[config.mk]
export PLATFORM = asap7
export DESIGN_NAME = noekeon_data_buffer
export DESIGN_NICKNAME = d
export VERILOG_FILES = /design/src/rtl/noekeon_data_buffer.sv
export SDC_FILE = /design/constraint.sdc
export NUM_CORES = 1
export LEC_CHECK = 0
export BUFFER_PORTS_ARGS = -buffer_cell BUFx2_ASAP7_75t_R
export CAP_MARGIN = 40
export CORE_MARGIN = 1.2
export CORE_UTILIZATION = 55
export CORNER = TC
export CTS_BUF_LIST = BUFx16f_ASAP7_75t_R
export CTS_CLUSTER_DIAMETER = 10
export CTS_CLUSTER_SIZE = 8
export DETAILED_ROUTE_END_ITERATION = 6
export PLACE_DENSITY = 0.83
export SLEW_MARGIN = 20
export SYNTH_ARGS = -nofsm -noshare
export SYNTH_HDL_FRONTEND = slang
export SYNTH_SLANG_ARGS = --single-unit
export TNS_END_PERCENT = 20
[constraint.sdc]
# times in ps, capacitances in fF
create_clock -name inClk -period 320 [get_ports inClk]
set_input_delay 16 -clock inClk [delete_from_list [all_inputs] [get_ports inClk]]
set_output_delay 16 -clock inClk [all_outputs]
set_load 1 [all_outputs]
[src/rtl/noekeon_data_buffer.sv]
// Noekeon cipher state register with prioritised parallel writes plus
// word-serial load and unload paths, each with a valid/ready handshake.
module noekeon_data_buffer #(
  parameter  int DATA_W    = 128,
  parameter  int WORD_W    = 32,
  localparam int NUM_WORDS = DATA_W / WORD_W,
  localparam int CNT_W     = (NUM_WORDS > 1) ? $clog2(NUM_WORDS) : 1
) (
  input  logic              inClk,
  input  logic              inResetN,
  input  logic              inDataWrKey,
  input  logic [DATA_W-1:0] inDataDataKey,
  input  logic              inDataWrExt,
  input  logic [DATA_W-1:0] inDataDataExt,
  input  logic              inDataWrInt,
  input  logic [DATA_W-1:0] inDataDataInt,
  input  logic              inLoadValid,
  input  logic [WORD_W-1:0] inLoadWord,
  output logic              outLoadReady,
  output logic              outLoadDone,
  input  logic              inUnloadStart,
  output logic              outUnloadValid,
  output logic [WORD_W-1:0] outUnloadWord,
  input  logic              inUnloadReady,
  output logic              outBusy,
  output logic [DATA_W-1:0] outData
);

  typedef enum logic [1:0] {IDLE, LOAD, UNLOAD} fsm_t;

  localparam logic [CNT_W-1:0] LAST = CNT_W'(NUM_WORDS - 1);

  fsm_t                              fsm, fsm_nxt;
  logic [CNT_W-1:0]                  cnt;
  logic [DATA_W-1:0]                 stage;
  logic [NUM_WORDS-1:0][WORD_W-1:0]  ubuf;
  logic [DATA_W-1:0]                 data;
  logic                              load_ready;
  logic                              load_done;
  logic                              busy;
  logic                              unl_valid;

  logic              load_acc, load_last, unl_hs, unl_last, start_ok;
  logic [DATA_W-1:0] stage_nxt;

  assign load_acc  = inLoadValid & load_ready;
  assign load_last = load_acc & (cnt == LAST);
  assign unl_hs    = (fsm == UNLOAD) & inUnloadReady;
  assign unl_last  = unl_hs & (cnt == LAST);
  // a load accept in IDLE takes precedence; a coincident start is dropped
  assign start_ok  = (fsm == IDLE) & ~load_acc & inUnloadStart;
  assign stage_nxt = (stage << WORD_W) | DATA_W'(inLoadWord);

  always_ff @(posedge inClk or negedge inResetN) begin
    if (!inResetN) fsm <= IDLE;
    else           fsm <= fsm_nxt;
  end

  always_comb begin
    fsm_nxt = fsm;
    case (fsm)
      IDLE: begin
        if (load_acc)      fsm_nxt = load_last ? IDLE : LOAD;
        else if (start_ok) fsm_nxt = UNLOAD;
      end
      LOAD:    if (load_last) fsm_nxt = IDLE;
      UNLOAD:  if (unl_last)  fsm_nxt = IDLE;
      default: fsm_nxt = IDLE;
    endcase
  end

  always_comb begin
    busy      = 1'b0;
    unl_valid = 1'b0;
    case (fsm)
      LOAD:    busy = 1'b1;
      UNLOAD: begin
        busy      = 1'b1;
        unl_valid = 1'b1;
      end
      default: ;
    endcase
  end

  // ready is registered from the next state so it rises one cycle after reset
  always_ff @(posedge inClk or negedge inResetN) begin
    if (!inResetN) begin
      cnt        <= '0;
      stage      <= '0;
      ubuf       <= '0;
      data       <= '0;
      load_ready <= 1'b0;
      load_done  <= 1'b0;
    end else begin
      load_ready <= (fsm_nxt != UNLOAD);
      load_done  <= load_last;

      if (load_acc)      cnt <= load_last ? '0 : cnt + CNT_W'(1);
      else if (start_ok) cnt <= '0;
      else if (unl_hs)   cnt <= unl_last ? '0 : cnt + CNT_W'(1);

      if (load_acc) stage <= stage_nxt;

      if (start_ok)    ubuf <= data;
      else if (unl_hs) ubuf <= ubuf << WORD_W;

      // key > serial commit > external > round output
      if (inDataWrKey)      data <= inDataDataKey;
      else if (load_last)   data <= stage_nxt;
      else if (inDataWrExt) data <= inDataDataExt;
      else if (inDataWrInt) data <= inDataDataInt;
    end
  end

  assign outLoadReady   = load_ready;
  assign outLoadDone    = load_done;
  assign outUnloadValid = unl_valid;
  assign outUnloadWord  = ubuf[NUM_WORDS-1];
  assign outBusy        = busy;
  assign outData        = data;

endmodule

==> results of run 1 <==
cell usage after synthesis (all sizes together):
cell type  count
XOR2           1
AND3          77
OA211        128
OA22          32
OR3           34
OA31           1
XNOR2          1
AOI211        55
BUF          216
AND4          86
AND5           1
DFFASRHQN    358
OA21           1
OR4            1
AOI21         97
OR2            2
NOR3           1
AO32           1
AO211          1
NAND2        130
AO21         246
TIEHI          1
NOR2          33
OAI21         32
AO221         11
AOI22         96
AND2         163
INV          278
worst max path at each step:
stage	from	end	slack, ps	depth (start not counted)
after global routing	cnt[1]	outData[57]	-36	7
after floorplan	outLoadReady	outData[10]	62	7
final	cnt[1]	outData[57]	-34	7
after CTS	outLoadReady	outData[108]	5	6
after global placement	cnt[0]	outData[108]	36	5
after detailed placement	outLoadReady	outData[108]	31	5
placed cells by master, fill, tap and decap left out, types with 2 or more instances in the layout:
master       synthesis  layout
BUFx2              183    1016
DFFASRHQNx1        358     358
TIEHIx1              1     358
INVx1              274     271
AO21x1             246     246
AND2x2             163     163
OA211x2            128     128
NAND2x1            130     105
AOI21x1             97      97
AOI22x1             96      96
AND4x1              86      86
AND3x1              77      77
AOI211x1            55      55
BUFx16f              0      54
BUFx3               11      38
NOR2x1              33      33
OR3x1               33      33
OAI21x1             32      32
OA22x2              32      32
NAND2x2              0      25
BUFx6f               8      18
AO221x1             11      11
INVx2                2       5
BUFx10               0       5
INVx4                2       2
OR2x2                2       2
BUFx8                0       2
where the power goes:
| group | internal, mW | switching [mW] |
|---|---|---|
| combinational | 1.01 | 0.993 |
| clock | 1.09 | 0.574 |
| sequential | 1.93 | 0.470 |
worst reg2reg max path, stage delays in order (launching register included):
cell and delay, ps:
DFFASRHQNx1 71, BUFx3 29, INVx2 10, AND4x1 39, OR3x2 28, BUFx10 31, OA211x2 104, BUFx2 19
what timing repair did:
item	4_1_cts	5_1_grt
endpoints found under the hold margin	219	5
setup buffers	0	6
setup endpoints to repair	0	90
hold buffers	434	5
sequential cells by signal, indices dropped and copies added, names as in the netlist:
signal,flops
stage,96
outUnloadWord,32
ubuf,96
outData,128
fsm,2
outLoadReady,1
outLoadDone,1
cnt,2
stage by stage:
step	worst slack [ps]	total power, mW	cell area (um2)
2_1_floorplan	62.3	3.71	313
3_3_place_gp	35.9	4.12	349
3_5_place_dp	31.4	4.16	349
4_1_cts	5.38	5.98	397
5_1_grt	-36.1	6.20	400
6_report	-33.9	6.06	400
cells by family after synthesis:
kind of cell	count (synthesis)	synth area share, %
AOI/OAI and AO/OA	701	27.6
and+or+nand+nor	528	16.1
buffers and inverters	494	10.5
DFF	358	45.7
xor gates and xnor gates	2	0.108
other	1	0.0147
metal layers:
layer	up-vias	global-route usage [%]
M7	-	0
M4	451	7.26
M1	9281	-
M3	2962	34.5
M2	14400	38.2
M6	0	0
M5	2	5.32
layout make-up:
type / instances / area [um2] / share of cell area, %
Sequential cell: 358 / 136 / 33.9
Multi-Input combinational cell: 1231 / 132 / 32.9
Timing Repair Buffer: 1085 / 83.0 / 20.8
Clock buffer: 51 / 16.4 / 4.09
Tie cell: 358 / 15.7 / 3.92
Inverter: 278 / 12.3 / 3.09
Tap cell: 170 / 4.96 / 1.24
Clock inverter: 2 / 0.204 / 0.0511
==> impl_metrics.yaml, run 1 <==
sta:
  setup_viol: 70
  slew_viol_final: 0
  hold_violations: 0
  finalWorstSetupSlack_ps: -33.9
  setup-tns-final_ps: -1209
  period_minus_slack_ps: 354
  worst_clock_skew_ps: 8.51
  slew_headroom_pct: 44.9
  finalCritPeriodShare_pct: 111
  holdWs_ps: 0.458
  fmax_ghz: 2.83
  rsz0062_at_grt: "true"
  tightest_slew_ps: 176
synthesis:
  ys_ff_latch: 358
  seq_area_frac_synth_pct: 45.7
  yosysWarnings: 1
  synth_top_area_share_pct: 45.7
  synth_cell_type_count: 35
  postSynthCellCount: 2084
  syn-cell-area_um2: 297
  postSynthAreaPerCell_um2: 0.143
  synth_top_area_cell: "DFFASRHQNx1"
  ys_top_cells_by_area: "DFFASRHQNx1, AO21x1, OA211x2, AND2x2, AOI22x1"
cts:
  root_buffer: "BUFx16f"
  cts_buffer_depth: 3
  cts_made_buffers: 50
  clk_latency_ps: 81
  clkSlewWorstSetupHoldPaths_ps: 10
  cts_tree: "done"
  cts.sinks: 358
  htree_levels: 2
finish:
  fin_nets: 3786
  utilization_pct: 75.2
  antenna_cells: 0
  final_cell_count_no_fill: 3533
  layout-drive-gt1-share_pct: 44.7
  syn_to_final_growth_pct: 34.6
  nFillCells: 2185
floorplanning:
  fp-row-count: 85
  core_um2: 532
  start_util_pct: 55.9
  die-area_um2: 657
  io_pins: 588
  dieHeight_um: 25.6
  dieWidth_um: 25.6
setup_path:
  r2r-start: "cnt[1]"
  cp-end-kind: "register"
  critPathTopFamily: "buffers and inverters"
  worst_ep_arrival_time_ps: 411
  start_kind: "register"
  worst_ep_required_time_ps: 377
  cpMaxStageDelayCell: "DFFASRHQNx1"
  cp_cell_sequence: "BUFx3 > INVx2 > AND4x1 > OR3x2 > BUFx10 > OA211x2 > BUFx2"
  path_buf_inv: 4
  worstRegToRegCells: 7
  crit_type: "register to register"
  r2r_slack_ps: -34
  critical_path.max_stage_delay_ps: 71
  crit_path_max_fanout: 69
  worstReg2RegEnd: "outData[57]"
grt:
  first_global_vias: 24700
  overflow: 0
  grt_use_total_pct: 17.3
  grt_max_degree: 70
  grt_pass1_wl_mm: 14.2
placement:
  portBuffers: 587
  hpwlAfterDp_mm: 6.78
  dp.cells: 3038
  gp_congestion: 0.618
detailed_routing:
  vias_per_cell: 7.68
  wl_m3_mm: 4.69
  drtPass1Iterations: 4
  wl_m2_mm: 2.91
  drc: 0
  wl_mm: 9.84
  drtIter0Drc: 569
  wl_per_cell_um: 2.78
  vias: 27100
  wl_m4_mm: 1.70
  postRouteAntennaNets: 0
run_status:
  status: "finished, violations left"
  violations: "negative setup slack"
power_and_ir_drop:
  max-vdd-ir-drop_v: 0.00592
  cellPowerDensity_nw_per_um2: 15200
  leakagePower_nw: 288
hold_path:
  hold_path_depth: 3
  worstHoldStart: "inDataDataInt[66]"
  holdPathEnd: "outData[66]"
  hold_path.class: "primary input to register"
job:
  max-cap-violations: 0
No activity file was read; power rests on OpenSTA's default activity.
==> run 2, diff against run 1 <==
==> config.mk (replaced) <==
export PLATFORM = asap7
export DESIGN_NAME = noekeon_data_buffer
export DESIGN_NICKNAME = d
export VERILOG_FILES = /design/src/rtl/noekeon_data_buffer.sv
export SDC_FILE = /design/constraint.sdc
export NUM_CORES = 1
export LEC_CHECK = 0
export ABC_AREA = 1
export BUFFER_PORTS_ARGS = -buffer_cell BUFx2_ASAP7_75t_R
export CAP_MARGIN = 40
export CORE_MARGIN = 1
export CORE_UTILIZATION = 57
export CORNER = TC
export CTS_BUF_LIST = BUFx16f_ASAP7_75t_R
export CTS_CLUSTER_DIAMETER = 10
export CTS_CLUSTER_SIZE = 8
export DETAILED_ROUTE_END_ITERATION = 6
export PLACE_DENSITY = 0.84
export SLEW_MARGIN = 20
export SYNTH_ARGS = -nofsm -noshare
export SYNTH_HDL_FRONTEND = slang
export SYNTH_SLANG_ARGS = --single-unit
export TNS_END_PERCENT = 100
==> impl_metrics.yaml, run 2 <==
run_status:
  status: "finished, violations left"
  violations: "negative setup slack"
synthesis:
  yosysMostFrequentCell: "INVx1"
  syn-cell-area_um2: 350
  ys_top_cells_by_area: "DFFASRHQNx1, OAI21x1, NOR2x1, NAND2x1, NAND3x1"
  ys_ff_latch: 358
  ys.flop_type: "DFFASRHQNx1"
  synth_common_cells: "INVx1, NOR2x1, OAI21x1"
  synth_cell_type_count: 21
  async_reset_ff_share_pct: 100
  synth_top_area_cell: "DFFASRHQNx1"
  seq_area_frac_synth_pct: 38.8
  postSynthCellCount: 2705
  yosysWarnings: 1
  postSynthAreaPerCell_um2: 0.129
  synth_top_area_share_pct: 38.8
detailed_routing:
  wl_mm: 11.5
  wl_per_cell_um: 2.59
  wl_m4_mm: 1.89
  postRouteAntennaNets: 0
  drc: 0
  vias: 32200
  wl_m2_mm: 3.31
  drtPass1Iterations: 5
  drtIter0Drc: 648
  wl_m3_mm: 5.69
  vias_per_cell: 7.25
placement:
  portBuffers: 587
  dp.cells: 3672
  gp_congestion: 0.608
  hpwlAfterDp_mm: 7.07
cts:
  cts_buffer_depth: 3
  clk_latency_ps: 81
  clkSlewWorstSetupHoldPaths_ps: 10
  root_buffer: "BUFx16f"
  cts_tree: "done"
  htree_levels: 2
  cts.sinks: 358
  cts_made_buffers: 50
sta:
  setup_viol: 83
  finalCritPeriodShare_pct: 110
  finalWorstSetupSlack_ps: -31.0
  tightest_slew_ps: 313
  rsz0062_at_grt: "true"
  period_minus_slack_ps: 351
  worst_clock_skew_ps: 9.88
  slew_headroom_pct: 2.11
  slew_viol_final: 0
  holdWs_ps: 2.54
  setup-tns-final_ps: -1181
  fmax_ghz: 2.85
  hold_violations: 0
setup_path:
  worst_ep_arrival_time_ps: 407
  worstRegToRegCells: 8
  crit_type: "register to register"
  crit_path_max_fanout: 46
  worstReg2RegEnd: "outData[45]"
  cp-end-kind: "register"
  start_kind: "register"
  r2r_slack_ps: -31
  worst_ep_required_time_ps: 376
  r2r-start: "cnt[1]"
grt:
  grt_use_total_pct: 18.3
  first_global_vias: 29900
  grt_max_degree: 130
  grt_pass1_wl_mm: 16.5
  overflow: 0
finish:
  final_cell_count_no_fill: 4448
  layout_common_cells: "BUFx2, INVx1, NOR2x1"
  largest_register_ffs: 128
  syn_to_final_growth_pct: 38.5
  fin_nets: 4689
  utilization_pct: 79.7
  layout_commonest_cell: "BUFx2"
  layout-drive-gt1-share_pct: 39.2
  antenna_cells: 0
power_and_ir_drop:
  p_total_mw: 7.23
  max-vdd-ir-drop_v: 0.00719
  cellPowerDensity_nw_per_um2: 14900
  leakagePower_nw: 355
floorplanning:
  io_pins: 588
  core_um2: 608
  start_util_pct: 57.6
  die-area_um2: 717
  dieWidth_um: 26.8
  dieHeight_um: 26.8
  fp-row-count: 91
job:
  max-cap-violations: 0
hold_path:
  hold_path.class: "primary input to async pin"
==> run 2: cell families (layout without fill, tap and decap cells) <==
family / after synthesis / in the layout / share of synthesized area, %
buf+inv: 626 / 1830 / 9.80
simple gates: 981 / 981 / 27.3
xor+xnor: 2 / 2 / 0.0917
compound gates: 737 / 737 / 24.0
other cells: 1 / 358 / 0.0125
flops: 358 / 358 / 38.8
==> run 2: metal layers <==
metal  GRT usage [%]  share of wire, %
M4              6.15                16
M3              37.7                49
M7            0.0394             0.017
M6           0.00880            0.0087
M5              5.83               5.3
M2              40.1                29
==> run 2: worst max-delay path, stage by stage (launching register included) <==
cell,delay (ps)
DFFASRHQNx1,73
NOR2x2,24
BUFx3,23
NAND2x1,15
BUFx3,28
BUFx6f,28
NAND2x1,49
AOI21x1,18
OAI21x1,17
==> run 2: final cells by class <==
class | instances | area, um2
multi-input combinational | 1720 | 184
sequential | 358 | 136
fill | 2241 | 123
timing repair buffer | 1378 | 109
inverter | 399 | 17.6
clock buffer | 51 | 16.4
tie | 358 | 15.7
tap | 182 | 5.31
clock inverter | 2 | 0.204
==> run 2: worst max-delay path by stage <==
| stage | startpoint | endpoint | slack, ps | cells past startpoint |
|---|---|---|---|---|
| after global placement | cnt[1] | outData[24] | 20 | 7 |
| after global routing | outLoadReady | ubuf[92] | -41 | 7 |
| after CTS | cnt[1] | outData[123] | 4 | 8 |
| after detailed placement | cnt[1] | outData[27] | 13 | 7 |
| after floorplan | outLoadReady | ubuf[10] | 34 | 6 |
| final | cnt[1] | outData[45] | -31 | 8 |
==> run 2: stage by stage <==
stage	setup WS, ps	area (um2)
2_1_floorplan	33.8	365
6_report	-31.0	484
3_3_place_gp	19.8	407
5_1_grt	-40.9	484
3_5_place_dp	12.7	407
4_1_cts	3.68	475
==> run 2: timing repair <==
| action | CTS | global route |
|---|---|---|
| hold endpoints to repair | 235 | 0 |
| setup buffers | 0 | 22 |
| endpoints found under the setup margin | 0 | 131 |
| hold buffers | 692 | 0 |
==> run 2: where the power goes <==
group	switching (mW)	internal (mW)	total (mW)
Sequential	0.522	1.96	2.48
Combinational	1.71	1.38	3.08
Clock	0.587	1.09	1.67
